[config.mk]
export PLATFORM = asap7
export DESIGN_NAME = plat_scheduler_flat
export DESIGN_NICKNAME = d
export VERILOG_FILES = /design/src/rtl/doodle_pkg.sv /design/src/rtl/plat_scheduler_if.sv /design/src/rtl/plat_lfsr.sv /design/src/rtl/plat_scheduler.sv /design/src/flat_wrapper.sv
export SDC_FILE = /design/constraint.sdc
export NUM_CORES = 1
export LEC_CHECK = 0
export BUFFER_PORTS_ARGS = -buffer_cell BUFx2_ASAP7_75t_R
export CAP_MARGIN = 20
export CORE_UTILIZATION = 63
export CORNER = BC
export CTS_CLUSTER_SIZE = 8
export DETAILED_ROUTE_END_ITERATION = 12
export PLACE_DENSITY = 0.83
export SLEW_MARGIN = 20
export SYNTH_ARGS = -nofsm -noshare
export SYNTH_HDL_FRONTEND = slang
export SYNTH_SLANG_ARGS = --single-unit
[constraint.sdc]
# times in ps, capacitances in fF
create_clock -name Clk -period 630 [get_ports Clk]
set_input_delay 126 -clock Clk [delete_from_list [all_inputs] [get_ports Clk]]
set_output_delay 126 -clock Clk [all_outputs]
set_load 3 [all_outputs]
[src/rtl/doodle_pkg.sv]
// rtl/doodle_pkg.sv - shared types and constants for the platform scheduler
// Contents:
//   plat_entry_t   one platform table entry (x, y, valid, dir)
//   sched_state_t  scheduler FSM states
//   PLAT_W_*       platform widths per difficulty level
//   plat_width()   difficulty -> platform width
package doodle_pkg;

  typedef struct packed {
    logic [8:0] x;
    logic [8:0] y;
    logic       valid;
    logic       dir;    // 0 = moving right, 1 = moving left
  } plat_entry_t;

  typedef enum logic [1:0] {
    ST_IDLE   = 2'd0,
    ST_INIT   = 2'd1,
    ST_UPDATE = 2'd2,
    ST_DONE   = 2'd3
  } sched_state_t;

  localparam logic [8:0] PLAT_W_EASY = 9'd64;
  localparam logic [8:0] PLAT_W_MED  = 9'd48;
  localparam logic [8:0] PLAT_W_HARD = 9'd32;

  localparam int SCREEN_H_DEFAULT = 480;

  function automatic logic [8:0] plat_width(input logic [1:0] diff);
    case (diff)
      2'd0:    plat_width = PLAT_W_EASY;
      2'd1:    plat_width = PLAT_W_MED;
      default: plat_width = PLAT_W_HARD;
    endcase
  endfunction

endpackage

[src/rtl/plat_scheduler_if.sv]
// rtl/plat_scheduler_if.sv - indexed read port into the platform table
// Signals:
//   rd_idx    entry index driven by the reader (color_mapper)
//   rd_x      X of the addressed entry, one cycle later
//   rd_y      Y of the addressed entry, one cycle later
//   rd_valid  entry valid flag, 0 for indices past the table
// Modports: master = reader side, slave = table owner side.
interface plat_scheduler_if;
  logic [3:0] rd_idx;
  logic [8:0] rd_x;
  logic [8:0] rd_y;
  logic       rd_valid;

  modport master (output rd_idx, input rd_x, input rd_y, input rd_valid);
  modport slave  (input rd_idx, output rd_x, output rd_y, output rd_valid);
endinterface

[src/rtl/plat_lfsr.sv]
// rtl/plat_lfsr.sv - 16-bit Galois LFSR (taps 0xB400) for platform X generation
// Ports:
//   Clk      system clock
//   Reset_n  asynchronous active-low reset (q <= SEED)
//   load     reload SEED (wins over step)
//   step     advance one position
//   q        current state, never zero for a nonzero SEED
module plat_lfsr #(
  parameter logic [15:0] SEED = 16'hACE1
) (
  input  logic        Clk,
  input  logic        Reset_n,
  input  logic        load,
  input  logic        step,
  output logic [15:0] q
);

  always_ff @(posedge Clk or negedge Reset_n) begin
    if (!Reset_n) begin
      q <= SEED;
    end else if (load) begin
      q <= SEED;
    end else if (step) begin
      q <= q[0] ? ((q >> 1) ^ 16'hB400) : (q >> 1);
    end
  end

endmodule

[src/rtl/plat_scheduler.sv]
// rtl/plat_scheduler.sv - platform table owner, per-frame scroll/recycle sequencer, score
// Ports:
//   Clk, Reset_n   system clock, asynchronous active-low reset
//   frame_clk      VGA vsync, asynchronous; rising edge starts a frame update
//   start          single-cycle new-game pulse (re-initialises the table)
//   scroll_dy      pixels to scroll, sampled at the frame edge
//   rd             indexed read port (slave side), one-cycle latency
//   busy           FSM not idle
//   frame_done     one-cycle pulse at the end of a frame update
//   overrun        sticky: frame edge seen while busy; cleared by start
//   score          accumulated scroll, saturating at 4095
//   difficulty     0/1/2 from score thresholds
//   plat_size_x    platform width for the current difficulty
// Build option: define PLAT_MOVING_EN to make odd entries drift horizontally.
module plat_scheduler
  import doodle_pkg::*;
#(
  parameter int          NUM_PLAT  = 15,
  parameter int          SCREEN_H  = SCREEN_H_DEFAULT,
  parameter int          GAP       = 32,
  parameter int          X_MIN     = 64,
  parameter logic [15:0] SEED      = 16'hACE1,
  parameter int          SCORE_TH1 = 1000,
  parameter int          SCORE_TH2 = 3000
) (
  input  logic             Clk,
  input  logic             Reset_n,
  input  logic             frame_clk,
  input  logic             start,
  input  logic [7:0]       scroll_dy,
  plat_scheduler_if.slave  rd,
  output logic             busy,
  output logic             frame_done,
  output logic             overrun,
  output logic [11:0]      score,
  output logic [1:0]       difficulty,
  output logic [8:0]       plat_size_x
);

  localparam logic [8:0] X_LO = 9'(X_MIN);
  localparam logic [8:0] X_HI = 9'(X_MIN + 255);

  sched_state_t state;
  logic [3:0]   idx;
  logic [7:0]   dy;
  logic [2:0]   fsync;
  logic         frame_tick;
  logic         last;

  plat_entry_t  plat_tbl [NUM_PLAT];
  plat_entry_t  cur;
  plat_entry_t  wr_entry;
  logic         wr_en;

  logic [15:0]  lfsr_q;
  logic         lfsr_step;
  logic [8:0]   new_x;
  logic [9:0]   s;
  logic [12:0]  score_sum;
  logic [11:0]  score_new;

  function automatic logic [1:0] diff_of(input logic [11:0] sc);
    if (sc < 12'(SCORE_TH1))      diff_of = 2'd0;
    else if (sc < 12'(SCORE_TH2)) diff_of = 2'd1;
    else                          diff_of = 2'd2;
  endfunction

  plat_lfsr #(.SEED(SEED)) u_lfsr (
    .Clk     (Clk),
    .Reset_n (Reset_n),
    .load    (start),
    .step    (lfsr_step),
    .q       (lfsr_q)
  );

  // fsync[1:0] is the synchroniser, fsync[2] the previous synchronised value
  always_ff @(posedge Clk or negedge Reset_n) begin
    if (!Reset_n) fsync <= 3'b000;
    else          fsync <= {fsync[1:0], frame_clk};
  end
  assign frame_tick = fsync[1] & ~fsync[2];

  assign busy       = (state != ST_IDLE);
  assign frame_done = (state == ST_DONE);
  assign last       = (idx == 4'(NUM_PLAT - 1));
  assign cur        = plat_tbl[idx];
  assign new_x      = X_LO + {1'b0, lfsr_q[7:0]};
  assign s          = {1'b0, cur.y} + {2'b00, dy};
  assign score_sum  = {1'b0, score} + {5'd0, dy};
  assign score_new  = score_sum[12] ? 12'hFFF : score_sum[11:0];

  // Next value of the entry at idx; start suppresses every table write
  always_comb begin
    wr_en     = 1'b0;
    wr_entry  = cur;
    lfsr_step = 1'b0;
    if (!start) begin
      case (state)
        ST_INIT: begin
          wr_en          = 1'b1;
          wr_entry.x     = new_x;
          wr_entry.y     = 9'((NUM_PLAT - 1 - int'(idx)) * GAP);
          wr_entry.valid = 1'b1;
          wr_entry.dir   = 1'b0;
          lfsr_step      = 1'b1;
        end
        ST_UPDATE: begin
          if (cur.valid) begin
            wr_en = 1'b1;
`ifdef PLAT_MOVING_EN
            // Bounce at the edges: flip direction and step back inward
            if (idx[0]) begin
              if (!cur.dir) begin
                if (cur.x == X_HI) begin
                  wr_entry.dir = 1'b1;
                  wr_entry.x   = cur.x - 9'd1;
                end else begin
                  wr_entry.x   = cur.x + 9'd1;
                end
              end else begin
                if (cur.x == X_LO) begin
                  wr_entry.dir = 1'b0;
                  wr_entry.x   = cur.x + 9'd1;
                end else begin
                  wr_entry.x   = cur.x - 9'd1;
                end
              end
            end
`endif
            if (s < 10'(SCREEN_H)) begin
              wr_entry.y = s[8:0];
            end else begin
              wr_entry.y   = 9'(s - 10'(SCREEN_H));
              wr_entry.x   = new_x;
              wr_entry.dir = 1'b0;
              lfsr_step    = 1'b1;
            end
          end
        end
        default: ;
      endcase
    end
  end

  always_ff @(posedge Clk or negedge Reset_n) begin
    if (!Reset_n) begin
      for (int i = 0; i < NUM_PLAT; i++) plat_tbl[i] <= '0;
    end else if (wr_en) begin
      plat_tbl[idx] <= wr_entry;
    end
  end

  always_ff @(posedge Clk or negedge Reset_n) begin
    if (!Reset_n) begin
      state       <= ST_IDLE;
      idx         <= 4'd0;
      dy          <= 8'd0;
      score       <= 12'd0;
      difficulty  <= 2'd0;
      plat_size_x <= PLAT_W_EASY;
      overrun     <= 1'b0;
    end else if (start) begin
      state       <= ST_INIT;
      idx         <= 4'd0;
      score       <= 12'd0;
      difficulty  <= 2'd0;
      plat_size_x <= PLAT_W_EASY;
      overrun     <= 1'b0;
    end else begin
      case (state)
        ST_IDLE: begin
          if (frame_tick) begin
            dy <= scroll_dy;
            if (scroll_dy != 8'd0) begin
              state <= ST_UPDATE;
              idx   <= 4'd0;
            end
          end
        end
        ST_INIT: begin
          if (last) begin
            state <= ST_IDLE;
            idx   <= 4'd0;
          end else begin
            idx <= idx + 4'd1;
          end
        end
        ST_UPDATE: begin
          if (last) begin
            state <= ST_DONE;
            idx   <= 4'd0;
          end else begin
            idx <= idx + 4'd1;
          end
        end
        ST_DONE: begin
          score       <= score_new;
          difficulty  <= diff_of(score_new);
          plat_size_x <= plat_width(diff_of(score_new));
          state       <= ST_IDLE;
        end
        default: state <= ST_IDLE;
      endcase
      if (frame_tick && (state != ST_IDLE)) overrun <= 1'b1;
    end
  end

  // Registered read; a same-cycle update is not visible until the next read
  always_ff @(posedge Clk or negedge Reset_n) begin
    if (!Reset_n) begin
      rd.rd_x     <= 9'd0;
      rd.rd_y     <= 9'd0;
      rd.rd_valid <= 1'b0;
    end else if (rd.rd_idx < 4'(NUM_PLAT)) begin
      rd.rd_x     <= plat_tbl[rd.rd_idx].x;
      rd.rd_y     <= plat_tbl[rd.rd_idx].y;
      rd.rd_valid <= plat_tbl[rd.rd_idx].valid;
    end else begin
      rd.rd_x     <= 9'd0;
      rd.rd_y     <= 9'd0;
      rd.rd_valid <= 1'b0;
    end
  end

endmodule

[src/flat_wrapper.sv]
// flat-port wrapper written by rule: the top's interface ports become plain ports
module plat_scheduler_flat import doodle_pkg::*;
#(
  parameter int          NUM_PLAT  = 15,
  parameter int          SCREEN_H  = SCREEN_H_DEFAULT,
  parameter int          GAP       = 32,
  parameter int          X_MIN     = 64,
  parameter logic [15:0] SEED      = 16'hACE1,
  parameter int          SCORE_TH1 = 1000,
  parameter int          SCORE_TH2 = 3000
)
  (Clk, Reset_n, frame_clk, start, scroll_dy, busy, frame_done, overrun, score, difficulty, plat_size_x, rd_rd_idx, rd_rd_x, rd_rd_y, rd_rd_valid);
  plat_scheduler_if rd_i ();
  input  logic Clk;
  input  logic Reset_n;
  input  logic frame_clk;
  input  logic start;
  input  logic [7:0] scroll_dy;
  output logic busy;
  output logic frame_done;
  output logic overrun;
  output logic [11:0] score;
  output logic [1:0] difficulty;
  output logic [8:0] plat_size_x;
  input wire logic [$bits(rd_i.rd_idx)-1:0] rd_rd_idx;
  output wire logic [$bits(rd_i.rd_x)-1:0] rd_rd_x;
  output wire logic [$bits(rd_i.rd_y)-1:0] rd_rd_y;
  output wire logic [$bits(rd_i.rd_valid)-1:0] rd_rd_valid;
  assign rd_i.rd_idx = rd_rd_idx;
  assign rd_rd_x = rd_i.rd_x;
  assign rd_rd_y = rd_i.rd_y;
  assign rd_rd_valid = rd_i.rd_valid;
  plat_scheduler #(.NUM_PLAT(NUM_PLAT), .SCREEN_H(SCREEN_H), .GAP(GAP), .X_MIN(X_MIN), .SEED(SEED), .SCORE_TH1(SCORE_TH1), .SCORE_TH2(SCORE_TH2)) u_core (.Clk(Clk), .Reset_n(Reset_n), .frame_clk(frame_clk), .start(start), .scroll_dy(scroll_dy), .rd(rd_i), .busy(busy), .frame_done(frame_done), .overrun(overrun), .score(score), .difficulty(difficulty), .plat_size_x(plat_size_x));
endmodule
=== Word level (Yosys, flattened, before mapping) ===
Index checks and enable logic that the tools add are counted.

* Flip-flop bits (word level): 376
* Bits of input ports: 16
* Output and inout bits: 45
* Logic and storage cells: 169

* $add $sub $neg: 6
* Magnitude comparators: 7
* Equal/unequal tests: 9
* Multiplexer cells: 55
* Bitwise operators: 6
* Reductions and logical operators: 14

{| class="wikitable"
|+ Operators with widths
! cell !! number
|-
| 300-bit bitwise mux || 1
|-
| 20-bit binary-select mux with 4-bit select || 2
|-
| 20-bit 2-to-1 mux || 6
|-
| 20-bit demux with 4-bit select || 1
|-
| 9-bit 2-to-1 mux || 6
|-
| 16-bit 2-to-1 mux || 3
|-
| 12-bit 2-to-1 mux || 3
|-
| 18-bit one-hot mux with 2 select lines || 1
|-
| 2-bit 2-to-1 mux || 10
|-
| 18-bit 2-to-1 mux || 1
|-
| 4-bit 2-to-1 mux || 4
|-
| 7-bit one-hot mux with 2 select lines || 1
|-
| 12-bit by 8-bit adder with 13-bit output || 1
|-
| 12-bit by 10-bit < comparator with 1-bit output (second input constant) || 1
|-
| 12-bit < comparator (second input constant) || 1
|-
| 3-bit by 2-bit != test with 1-bit output (second input constant) || 4
|-
| 1-bit 2-to-1 mux || 11
|-
| 9-bit by 8-bit adder with 10-bit output || 1
|-
| 5-bit greater-or-equal comparator (second input constant) || 2
|-
| 10-bit by 9-bit < comparator with 1-bit output (second input constant) || 1
|-
| 4-bit NOT with 5-bit output || 2
|-
| 7-bit by 8-bit adder with 9-bit output (first input constant) || 1
|-
| 9-bit subtractor (second input constant) || 1
|-
| 2-bit one-hot mux with 4 select lines || 1
|-
| 20 further kinds || 31
|}

=== Longest topological paths before layout ===
Gate-level depths: netlist of the first run.

* Depth in word-level cells: 12
* Mapped depth: 21
* Gate-level depth less buffers: 20

=== Modules after synthesis ===
From an unflattened synthesis of the first run, not the netlist that was laid out.

* Cell total of the unflattened synthesis: 2512
* Area total of the unflattened synthesis: 331.899 µm²

{| class="wikitable"
|+ By module, submodules not included
! module !! times used !! cells an instance !! area an instance (µm²) !! seq. area each (µm²)
|-
| plat_scheduler || 1 || 2432 || 320.279 || 128.129
|-
| plat_lfsr || 1 || 80 || 11.620 || 6.065
|}

=== Worst setup path before layout of the first run ===
No wires, ideal clock.

* Path kind: flip-flop to flip-flop
* Start: register u_core.idx[0]
* End: register u_core.plat_tbl[99] (netlist name)
* Library setup time: 5.4 ps
* Arrival: 494.2 ps
* Data required time: 624.6 ps
* Setup slack: 130.4 ps
* Stages on the path, launching flop included: 20
* Path buffers: 3
* Clock period less this slack: 499.6 ps
* Path through: DFFASRHQNx1 > BUFx6f > BUFx6f > NAND2x1 > OA211x2 > OR3x1 > OA211x2 > AO21x1 > AO221x1 > AND2x2 > AO21x1 > INVx1 > MAJx2 > FAx1 > AND5x1 > MAJx2 > AND5x1 > AOI211x1 > BUFx6f > AO21x2

* Word-level cells in the longest chain between the ends: 11
* Elaborated cells on any way between the ends: 19
* Classes of those cells: 1 x add/sub; 3 x order compare; 13 x mux; 1 x bitwise; 1 x reduce/logical

{| class="wikitable"
|+ RTL lines
! element !! RTL line !! text
|-
| from (decl) || plat_scheduler.sv:44 || <nowiki>logic [3:0] idx;</nowiki>
|-
| from (signal assigned) || plat_scheduler.sv:185 || <nowiki>idx <= idx + 4'd1;</nowiki>
|-
| from (signal assigned) || plat_scheduler.sv:193 || <nowiki>idx <= idx + 4'd1;</nowiki>
|-
| 4-bit NOT with 5-bit output (not written as such) * || plat_scheduler.sv:86, plat_scheduler.sv:149 ||
|-
| 20-bit binary-select mux with 4-bit select || plat_scheduler.sv:86 || <nowiki>assign cur = plat_tbl[idx];</nowiki>
|-
| 20-bit 2-to-1 mux (not written as such) (2 in a row) || plat_scheduler.sv:86 ||
|-
| 9-bit by 8-bit adder with 10-bit output || plat_scheduler.sv:88 || <nowiki>assign s = {1'b0, cur.y} + {2'b00, dy};</nowiki>
|-
| 10-bit by 9-bit < comparator with 1-bit output || plat_scheduler.sv:130 || <nowiki>if (s < 10'(SCREEN_H)) begin</nowiki>
|-
| 9-bit 2-to-1 mux || plat_scheduler.sv:130 ||
|-
| 18-bit 2-to-1 mux || plat_scheduler.sv:108 || <nowiki>if (cur.valid) begin</nowiki>
|-
| 18-bit one-hot mux with 2 select lines || plat_scheduler.sv:98 || <nowiki>case (state)</nowiki>
|-
| 20-bit 2-to-1 mux || plat_scheduler.sv:97 || <nowiki>if (!start) begin</nowiki>
|-
| 300-bit bitwise mux || plat_scheduler.sv:149 || <nowiki>plat_tbl[idx] <= wr_entry;</nowiki>
|-
| to (signal, indexed assignment) || plat_scheduler.sv:149 ||
|-
| to (decl) || plat_scheduler.sv:50 || <nowiki>plat_entry_t plat_tbl [NUM_PLAT];</nowiki>
|}

Mark *: on every way between the ends. The rest lies on a longest branch, timed or not. The select of a mux whose other input is x is not followed.
A chain may end at the register's enable or synchronous reset.

=== Worst setup path after layout of the first run ===
* Start: register u_core.idx[1]
* End: register u_core.plat_tbl[99] (netlist name)

Same word-level chain as after synthesis.

==> impl_metrics.tcl, run 1 <==
set metrics [dict create \
    startpoint_type "register" \
    path_max_fanout 15 \
    critPathMaxStageDelay_ps 67 \
    avgRoutedWirePerCell_um 3.01 \
    core_um2 528 \
    hold_violations 0 \
    dp_hpwl_um 5670 \
    async_flop_share 1.00 \
    power.leakage_nw 208 \
    yosys_warnings 1 \
    maxCapViolCount 0 \
    ys_ff_latch 354 \
    grt_max_degree 90 \
    p_total_w 0.00446 \
    cts_resized 0 \
    ant_nets 0 \
    portBuffers 54 \
    min_path_type "register to register" \
    drt_iter0_markers 717 \
    numCtsBuffers 50 \
    whs_ps 31.8 \
    antenna_cells 0 \
    min_to "u_core.fsync[1]$_DFF_PN0_" \
    final_util 0.690 \
    syn_area_per_cell_um2 0.133 \
    outcome "finished clean" \
    grt_util_all_layers 0.172 \
    critPathCaptureType "register" \
    synth_top_cell_by_area "DFFASRHQNx1" \
    worst_path_max_delay_cell "AOI211x1" \
    ff2ff_path_depth 18 \
    cts.hold.buffers_added 0 \
    htree_levels 2 \
    yosysMostFrequentCell "NAND2x1" \
    synth.top_cells.by_area "DFFASRHQNx1 (40%), NAND2x1 (9.6%), OA211x2 (7.4%)" \
    cts-root-buf "BUFx8" \
    min_path_cells 1 \
    dp_slack_ps 41.9 \
    grt_pass1_wl_um 13200 \
    power.density_nw_per_um2 12200 \
    fp.dieH_um 25.1 \
    nNetsFinal 2838 \
    slew_headroom 0.322 \
    fin_crit_ps 619 \
    critPathRequiredTime_ps 694 \
    finalSetupViolCount 0 \
    arrival_ps 683 \
    synth_area_um2 335 \
    grt_remaining_overflow 0 \
    gp_congestion 0.636 \
    initial_core_util 0.635 \
    avgViaCountPerCell 8.76 \
    syn_inst 2524 \
    worstHoldStart "u_core.fsync[0]$_DFF_PN0_" \
    wirelength_um 9010 \
    tns_ps 0 \
    ir_drop_mv 4.01 \
    cp_cell_sequence "INVx1 -> BUFx3 -> BUFx3 -> AOI211x1 -> OA33x2 -> AND4x1 -> OA21x2 -> AO221x1 -> AND2x2 -> AO21x1 -> INVx1 -> MAJx2 -> FAx1 -> AND5x1 -> MAJx2 -> NAND2x2 -> AOI211x1 -> AO21x2" \
    r2r-end "u_core.plat_tbl[99]$_DFFE_PN0P_" \
    clkLatencyLatePin_ps 78 \
    dieArea_um2 629 \
    clock_skew_ps 10.0 \
    area_growth_syn_to_layout_pct 8.59 \
    rrSetupSlack_ps 11 \
    first_global_vias 23000 \
    seq_area_frac_synth 0.400 \
    setup_ws_ps 11.1 \
    vias 26200 \
    fmax_mhz 1620 \
    yosys-top-cells-count "NAND2x1 (369), DFFASRHQNx1 (354), INVx1 (260), OA211x2 (214), OA21x2 (204)" \
    postCtsSetupBuffers 0 \
    clockBufferDepth 3 \
    period_share 0.982 \
    drive_gt1_frac 0.314 \
    die_w_um 25.1 \
    yosys.area.top_type_share 0.400 \
    ys_types 47 \
    slew_viol_final 0 \
    worst_pin_slew_ps 217 \
    timing.rr.start "u_core.idx[1]$_DFFE_PN0P_" \
    firstDrtPassIters 4 \
    drc 0 \
    rsz0062_at_grt "no" \
    rows 85 \
    numClockSinks 354 \
    synth_flop_cell "DFFASRHQNx1" \
    criticalPathCategory "register to register" \
    path_clk_slew_ps 8 \
    tritoncts "built" \
    pin_count 61 \
]
-- cells in the final DEF (no fill, tap or decap), types with 91 or more instances in the layout --
cell	synthesis	final
AO21x1	182	182
TIEHIx1	1	354
OR3x1	99	99
INVx1	260	259
NAND2x1	369	369
DFFASRHQNx1	354	354
NOR2x1	91	91
AND2x2	149	149
OA21x2	204	204
OA211x2	214	214
-- layer usage --
metal	GRT usage	vias to the layer above	routed length (um)
M7	0.00305	-	11
M2	0.389	14200	2490
M4	0.0643	295	1820
M1	-	8792	-
M5	0.0408	12	305
M3	0.349	2920	4370
M6	0	4	12
-- cells by family (layout without fill, tap and decap cells) --
| group | after synthesis | in the layout | synth area share |
|---|---|---|---|
| AO/OA/AOI/OAI | 827 | 827 | 0.277 |
| adder cells (fa/ha/maj) | 17 | 17 | 0.00774 |
| AND/OR/NAND/NOR | 826 | 826 | 0.219 |
| buffers and inverters | 473 | 410 | 0.0838 |
| flip-flops | 354 | 354 | 0.400 |
| other | 2 | 360 | 0.000261 |
| XOR/XNOR | 25 | 25 | 0.0120 |
-- registers in the layout, summed over array words and instances, names as in the netlist --
signal,flops
u_core.plat_tbl,285
u_core.u_lfsr.q,16
u_core.score,12
u_core.rd.rd_x,9
u_core.rd.rd_y,9
u_core.dy,8
u_core.idx,4
u_core.fsync,3
u_core.difficulty,2
u_core.plat_size_x,2
u_core.state,2
u_core.overrun,1
u_core.rd.rd_valid,1
-- worst max-delay path: cells and delay by family (launching register included) --
family,cells,cell delay (ps)
AND/OR/NAND/NOR,4,111
flip-flops,1,44
AO/OA/AOI/OAI,7,216
buffers and inverters,4,97
adder cells (fa/ha/maj),3,116
-- per-stage QoR --
step | area, um2 | cells
after CTS | 364 | 2988
after global placement | 347 | 2933
final | 364 | 2989
after floorplan | 351 | 2882
after detailed placement | 348 | 2934
after global routing | 364 | 2989
-- final cells by class --
cell class / count / area [um2]
Clock inverter: 1 / 0.102
Fill cell: 2668 / 164
Multi-Input combinational cell: 1695 / 173
Clock buffer: 53 / 16.3
Inverter: 260 / 11.4
Tap cell: 170 / 4.96
Sequential cell: 354 / 134
Tie cell: 360 / 15.7
Timing Repair Buffer: 96 / 8.56
-- worst max path at each step --
| stage | slack [ps] | startpoint | to |
|---|---|---|---|
| 3_5_place_dp | 42 | u_core.idx[1]$_DFFE_PN0P_ | u_core.plat_tbl[99]$_DFFE_PN0P_ |
| 6_report | 11 | u_core.idx[1]$_DFFE_PN0P_ | u_core.plat_tbl[99]$_DFFE_PN0P_ |
| 5_1_grt | 5 | u_core.idx[1]$_DFFE_PN0P_ | u_core.plat_tbl[99]$_DFFE_PN0P_ |
| 2_1_floorplan | 130 | u_core.idx[0]$_DFFE_PN0P_ | u_core.plat_tbl[99]$_DFFE_PN0P_ |
| 3_3_place_gp | 46 | u_core.idx[1]$_DFFE_PN0P_ | u_core.plat_tbl[59]$_DFFE_PN0P_ |
| 4_1_cts | 35 | u_core.idx[1]$_DFFE_PN0P_ | u_core.plat_tbl[99]$_DFFE_PN0P_ |
-- where the power goes --
group,switching [W],internal (W),total (W),leakage (nW)
sequential,0.000197,0.00100,0.00120,41.9
clock,0.000378,0.000732,0.00111,16.5
combinational,0.00114,0.00101,0.00215,150
(Power assumes the default switching activity.)
==> inputs of run 2 (changes only) <==
Settings changed: CORE_UTILIZATION 63 to 48, CTS_BUF_LIST set to BUFx2_ASAP7_75t_R, PLACE_DENSITY 0.83 to 0.67.
==> run 2 against run 1 <==
Clock-buffer cell count is 43 higher. Sequential power about the same. Global-route usage shrank 3.4 points.
==> impl_metrics.tcl, run 2 (synthesis results as in run 1) <==
set metrics [dict create \
    critPathCaptureType "register" \
    path_clk_slew_ps 17 \
    whs_ps 30.4 \
    initial_core_util 0.485 \
    r2r-end "u_core.plat_tbl[254]$_DFFE_PN0P_" \
    grt_pass1_wl_um 13500 \
    grt_util_m2 0.313 \
    area_growth_syn_to_layout_pct 7.33 \
    period_share 0.994 \
    largest_reg_flops 285 \
    finalSetupViolCount 0 \
    drt_iter0_markers 859 \
    critical-path-top-delay-family "compound AO/OA/AOI/OAI gates" \
    mostFrequentLayoutCells "NAND2x1 (369), DFFASRHQNx1 (354), TIEHIx1 (354)" \
    rsz0062_at_grt "yes" \
    critPathRequiredTime_ps 704 \
    startpoint_type "register" \
    outcome "finished clean" \
    critPathMaxStageDelay_ps 67 \
    drive_gt1_frac 0.333 \
    power.leakage_nw 200 \
    grt_remaining_overflow 0 \
    tns_ps 0 \
    final_common_cell "NAND2x1" \
    min_path_type "register to register" \
    slew_headroom 0.304 \
    crit_end "u_core.plat_tbl[254]$_DFFE_PN0P_" \
    clkLatencyLatePin_ps 82 \
    dp_hpwl_um 5950 \
    grt_max_degree 113 \
    ir_drop_mv 5.51 \
    path_depth 17 \
    slew_viol_final 0 \
    fmax_mhz 1600 \
    grtUsagem4 0.0354 \
    vias 26200 \
    cts-root-buf "BUFx2" \
    finalNonFillerCells 3139 \
    dp_slack_ps 24.4 \
    grt_util_all_layers 0.137 \
    htree_levels 3 \
    fp.dieH_um 28.4 \
    nNetsFinal 2875 \
    clockBufferDepth 3 \
    core_um2 692 \
    avgRoutedWirePerCell_um 2.98 \
    cts_resized 0 \
    numClockSinks 354 \
    pin_count 61 \
    path_max_fanout 47 \
    criticalPathCategory "register to register" \
    worst_path_max_delay_cell "AOI211x1" \
    largest_register "u_core.plat_tbl" \
    top_usage_layer "M2" \
    ff2ff_path_depth 17 \
    numCtsBuffers 66 \
    power.density_nw_per_um2 10800 \
    die_w_um 28.4 \
    avgViaCountPerCell 8.35 \
    ant_nets 0 \
    arrival_ps 700 \
    antenna_cells 0 \
    timing.rr.start "u_core.idx[0]$_DFFE_PN0P_" \
    fin_crit_ps 626 \
    tritoncts "built" \
    grt.m3_usage 0.292 \
    rrSetupSlack_ps 4 \
    dp.cells 3026 \
    drc 0 \
    cp_cell_sequence "BUFx6f -> AND2x2 -> AOI211x1 -> OA33x2 -> AND4x1 -> OA21x2 -> AO221x1 -> AND2x2 -> AO21x1 -> INVx1 -> MAJx2 -> FAx1 -> AND5x1 -> MAJx2 -> NAND2x2 -> AOI211x1 -> AO21x2" \
    crit_buf_inv 2 \
    wirelength_um 9350 \
    setup_ws_ps 4.04 \
    reg_top3 "u_core.plat_tbl (285), u_core.u_lfsr.q (16), u_core.score (12)" \
    maxCapViolCount 0 \
    clock_skew_ps 9.03 \
    gp_congestion 0.598 \
    fillers 3669 \
    dieArea_um2 809 \
    worst_pin_slew_ps 223 \
    portBuffers 54 \
    firstDrtPassIters 4 \
    cts.hold.buffers_added 0 \
    hold_violations 0 \
    cp-startpoint "u_core.idx[0]$_DFFE_PN0P_" \
    first_global_vias 22600 \
    rows 97 \
]
-- run 2: worst min path at each step --
stage | start | endpoint | slack, ps | depth (start not counted)
finish | u_core.fsync[0]$_DFF_PN0_ | u_core.fsync[1]$_DFF_PN0_ | 30 | 1
global route | frame_clk | u_core.fsync[0]$_DFF_PN0_ | 29 | 1
CTS | u_core.fsync[0]$_DFF_PN0_ | u_core.fsync[1]$_DFF_PN0_ | 31 | 1
detailed placement | u_core.fsync[0]$_DFF_PN0_ | u_core.fsync[1]$_DFF_PN0_ | 33 | 1
global placement | u_core.fsync[0]$_DFF_PN0_ | u_core.fsync[1]$_DFF_PN0_ | 32 | 1
floorplan | u_core.fsync[0]$_DFF_PN0_ | u_core.fsync[1]$_DFF_PN0_ | 31 | 1
-- run 2: power breakdown --
| group | total (W) | switching (W) | internal (W) |
|---|---|---|---|
| Clock | 0.000535 | 0.000330 | 0.000205 |
| Sequential | 0.00118 | 0.000193 | 0.000992 |
| Combinational | 0.00217 | 0.00114 | 0.00103 |
-- run 2: cell type report --
cell class	instances	area, um2	area share
tie cells	360	15.7	0.0437
repair buffers	117	10.7	0.0297
flip-flops and latches	354	134	0.373
well taps	243	7.09	0.0197
clock buffers	96	7.00	0.0194
multi-input cells	1695	173	0.481
inverters	260	11.4	0.0316
clock inverters	14	0.889	0.00247
-- run 2: worst reg2reg max path: cells and delay by family (launching register included) --
kind | cells | stage delay (ps)
fa+ha+maj | 3 | 118
compound gates | 7 | 223
simple gates | 5 | 182
flops | 1 | 63
buf+inv | 2 | 34
-- run 2: layer usage --
layer | share of wire | vias to the layer above | routed length, um
M1 | - | 8906 | -
M2 | 0.33 | 14800 | 3050
M3 | 0.51 | 2255 | 4750
M4 | 0.13 | 249 | 1250
M5 | 0.032 | 2 | 299
M6 | 0.00021 | 0 | 2
M7 | 0 | - | 0
-- run 2: timing repair --
action / CTS / global route
setup endpoints to repair: 0 / 22
hold endpoints to repair: 0 / 0
setup buffers: 0 / 3
-- run 2: metrics by stage --
step,util,instance area [um2],total power [W]
finish,0.521,360,0.00389
global route,0.521,360,0.00400
CTS,0.520,360,0.00385
detailed placement,0.509,352,0.00333
global placement,0.508,352,0.00330
floorplan,-,351,0.00309
==> inputs of run 3 (changes only) <==
Settings changed: CORE_MARGIN set to 0.75, REMOVE_ABC_BUFFERS set to 1.
==> run 3 against run 2 <==
Hold slack better by 3.2 ps. Critical path depth is 1 lower. Sequential power hardly changed. First-iteration DRC count is 6.3% lower. Via count is 1.5% higher. Total power hardly changed. Clock-buffer cell count is 4 higher. Register-to-register slack better by 13 ps.
==> impl_metrics.tcl, run 3 (synthesis results as in run 1) <==
set metrics [dict create \
    outcome "finished clean" \
    drc 0 \
    wl_m4_um 1570 \
    finalSetupViolCount 0 \
    postCtsSetupBuffers 0 \
    cts_resized 0 \
    portBuffers 54 \
    fmax_mhz 1630 \
    grt_max_degree 130 \
    min_path_cells 1 \
    p_clk_frac 0.138 \
    largest_register "u_core.plat_tbl" \
    firstDrtPassIters 7 \
    ir_drop_mv 4.20 \
    grt_pass1_wl_um 13900 \
    pwr-share-comb 0.558 \
    antenna_cells 0 \
    hold_violations 0 \
    worst_path_max_delay_cell "AOI211x1" \
    tns_ps 0 \
    cts.hold.buffers_added 0 \
    numClockSinks 354 \
    p_int_w 0.00222 \
    numCtsBuffers 66 \
    clkLatencyLatePin_ps 80 \
    power.density_nw_per_um2 10800 \
    htree_levels 3 \
    share_seq_of_total_power 0.305 \
    cp_cell_sequence "INVx1 -> NAND2x1 -> OA222x2 -> AO221x1 -> OA21x2 -> AO221x1 -> AND2x2 -> AO21x1 -> INVx1 -> MAJx2 -> FAx1 -> AND5x1 -> MAJx2 -> NAND2x2 -> AOI211x1 -> AO21x2" \
    die_w_um 27.9 \
    critPathRequiredTime_ps 702 \
    min_path_type "register to register" \
    p_total_w 0.00389 \
    arrival_ps 685 \
    slew_headroom 0.249 \
    clockBufferDepth 3 \
    gp_congestion 0.625 \
    grt_remaining_overflow 0 \
    wl_m2_um 3100 \
    pin_count 61 \
    final_common_cell "NAND2x1" \
    top_layer "M6" \
    avgViaCountPerCell 8.48 \
    drt_iter0_markers 805 \
    nNetsFinal 2877 \
    ff2ff_path_depth 16 \
    cts-root-buf "BUFx2" \
    fp.dieH_um 27.9 \
    p_switching_w 0.00167 \
    final_util 0.521 \
    dieArea_um2 780 \
    maxCapViolCount 0 \
    wirelength_um 9610 \
    rsz0062_at_grt "no" \
    avgRoutedWirePerCell_um 3.06 \
    m3_length_um 4650 \
    ant_nets 0 \
    tritoncts "built" \
    path_clk_slew_ps 20 \
    worst_pin_slew_ps 240 \
    mostFrequentLayoutCells "NAND2x1 (369), DFFASRHQNx1 (354), TIEHIx1 (354)" \
    period_share 0.973 \
    path_max_fanout 17 \
    slew_viol_final 0 \
    largest_reg_flops 285 \
    dp_hpwl_um 5960 \
    drive_gt1_frac 0.333 \
    vias 26600 \
    criticalPathCategory "register to register" \
    critPathMaxStageDelay_ps 67 \
    switching_share 0.428 \
    reg_top3 "u_core.plat_tbl (285), u_core.u_lfsr.q (16), u_core.score (12)" \
    initial_core_util 0.485 \
    power.leakage_nw 200 \
    grt_util_all_layers 0.144 \
    startpoint_type "register" \
    critPathCaptureType "register" \
    clock_skew_ps 7.71 \
    first_global_vias 22900 \
    fillers 3688 \
    core_um2 692 \
    fin_crit_ps 613 \
    rows 97 \
    area_growth_syn_to_layout_pct 7.41 \
]
[run 3: power by group through the flow]
stage	Clock, W	Sequential, W	Combinational (W)
finish	0.000536	0.00119	0.00217
global placement	0	0.00120	0.00211
floorplan	0	0.00122	0.00179
detailed placement	0	0.00120	0.00213
global route	0.000571	0.00120	0.00223
CTS	0.000537	0.00118	0.00214
[run 3: through the flow]
stage	std cells	instance area, um2	setup slack (ps)	hold WS (ps)
2_1_floorplan	2669	334	-602	30.8
3_3_place_gp	3028	352	43.0	33.0
3_5_place_dp	3029	352	36.8	31.4
4_1_cts	3137	360	29.9	33.5
5_1_grt	3139	360	7.54	35.2
6_report	3139	360	17.1	33.7
[run 3: final timing paths]
path	startpoint	endpoint	slack [ps]
setup / recovery	u_core.idx[1]$_DFFE_PN0P_	u_core.plat_tbl[277]$_DFFE_PN0P_	17
hold / removal	u_core.fsync[0]$_DFF_PN0_	u_core.fsync[1]$_DFF_PN0_	34
setup reg to reg	u_core.idx[1]$_DFFE_PN0P_	u_core.plat_tbl[277]$_DFFE_PN0P_	17
hold reg to reg	u_core.fsync[0]$_DFF_PN0_	u_core.fsync[1]$_DFF_PN0_	34
max in group asynchronous	Reset_n	u_core.plat_tbl[46]$_DFFE_PN0P_	385
min in group asynchronous	Reset_n	u_core.rd.rd_y[3]$_DFF_PN0_	52
[run 3: worst max-delay path: cells and delay by family, from the launching register on]
| kind | cells | cell delay [ps] |
|---|---|---|
| AOI/OAI and AO/OA | 7 | 250 |
| adders and majority gates | 3 | 117 |
| buffers and inverters | 2 | 49 |
| DFF | 1 | 47 |
| and+or+nand+nor | 4 | 121 |
[run 3: metal layers]
| layer | track usage | up-vias |
|---|---|---|
| M1 | - | 8908 |
| M2 | 0.334 | 14900 |
| M3 | 0.293 | 2524 |
| M4 | 0.0450 | 268 |
| M5 | 0.0329 | 2 |
| M6 | 0 | 0 |
| M7 | 0 | - |
[run 3: layout make-up]
class                           instances  area [um2]  area share
Inverter                              260        11.4      0.0316
Timing Repair Buffer                  119        11.0      0.0306
Sequential cell                       354         134       0.372
Multi-Input combinational cell       1695         173       0.480
Tie cell                              360        15.7      0.0437
Clock buffer                          100        7.29      0.0202
Tap cell                              243        7.09      0.0197
Clock inverter                          8       0.496     0.00138
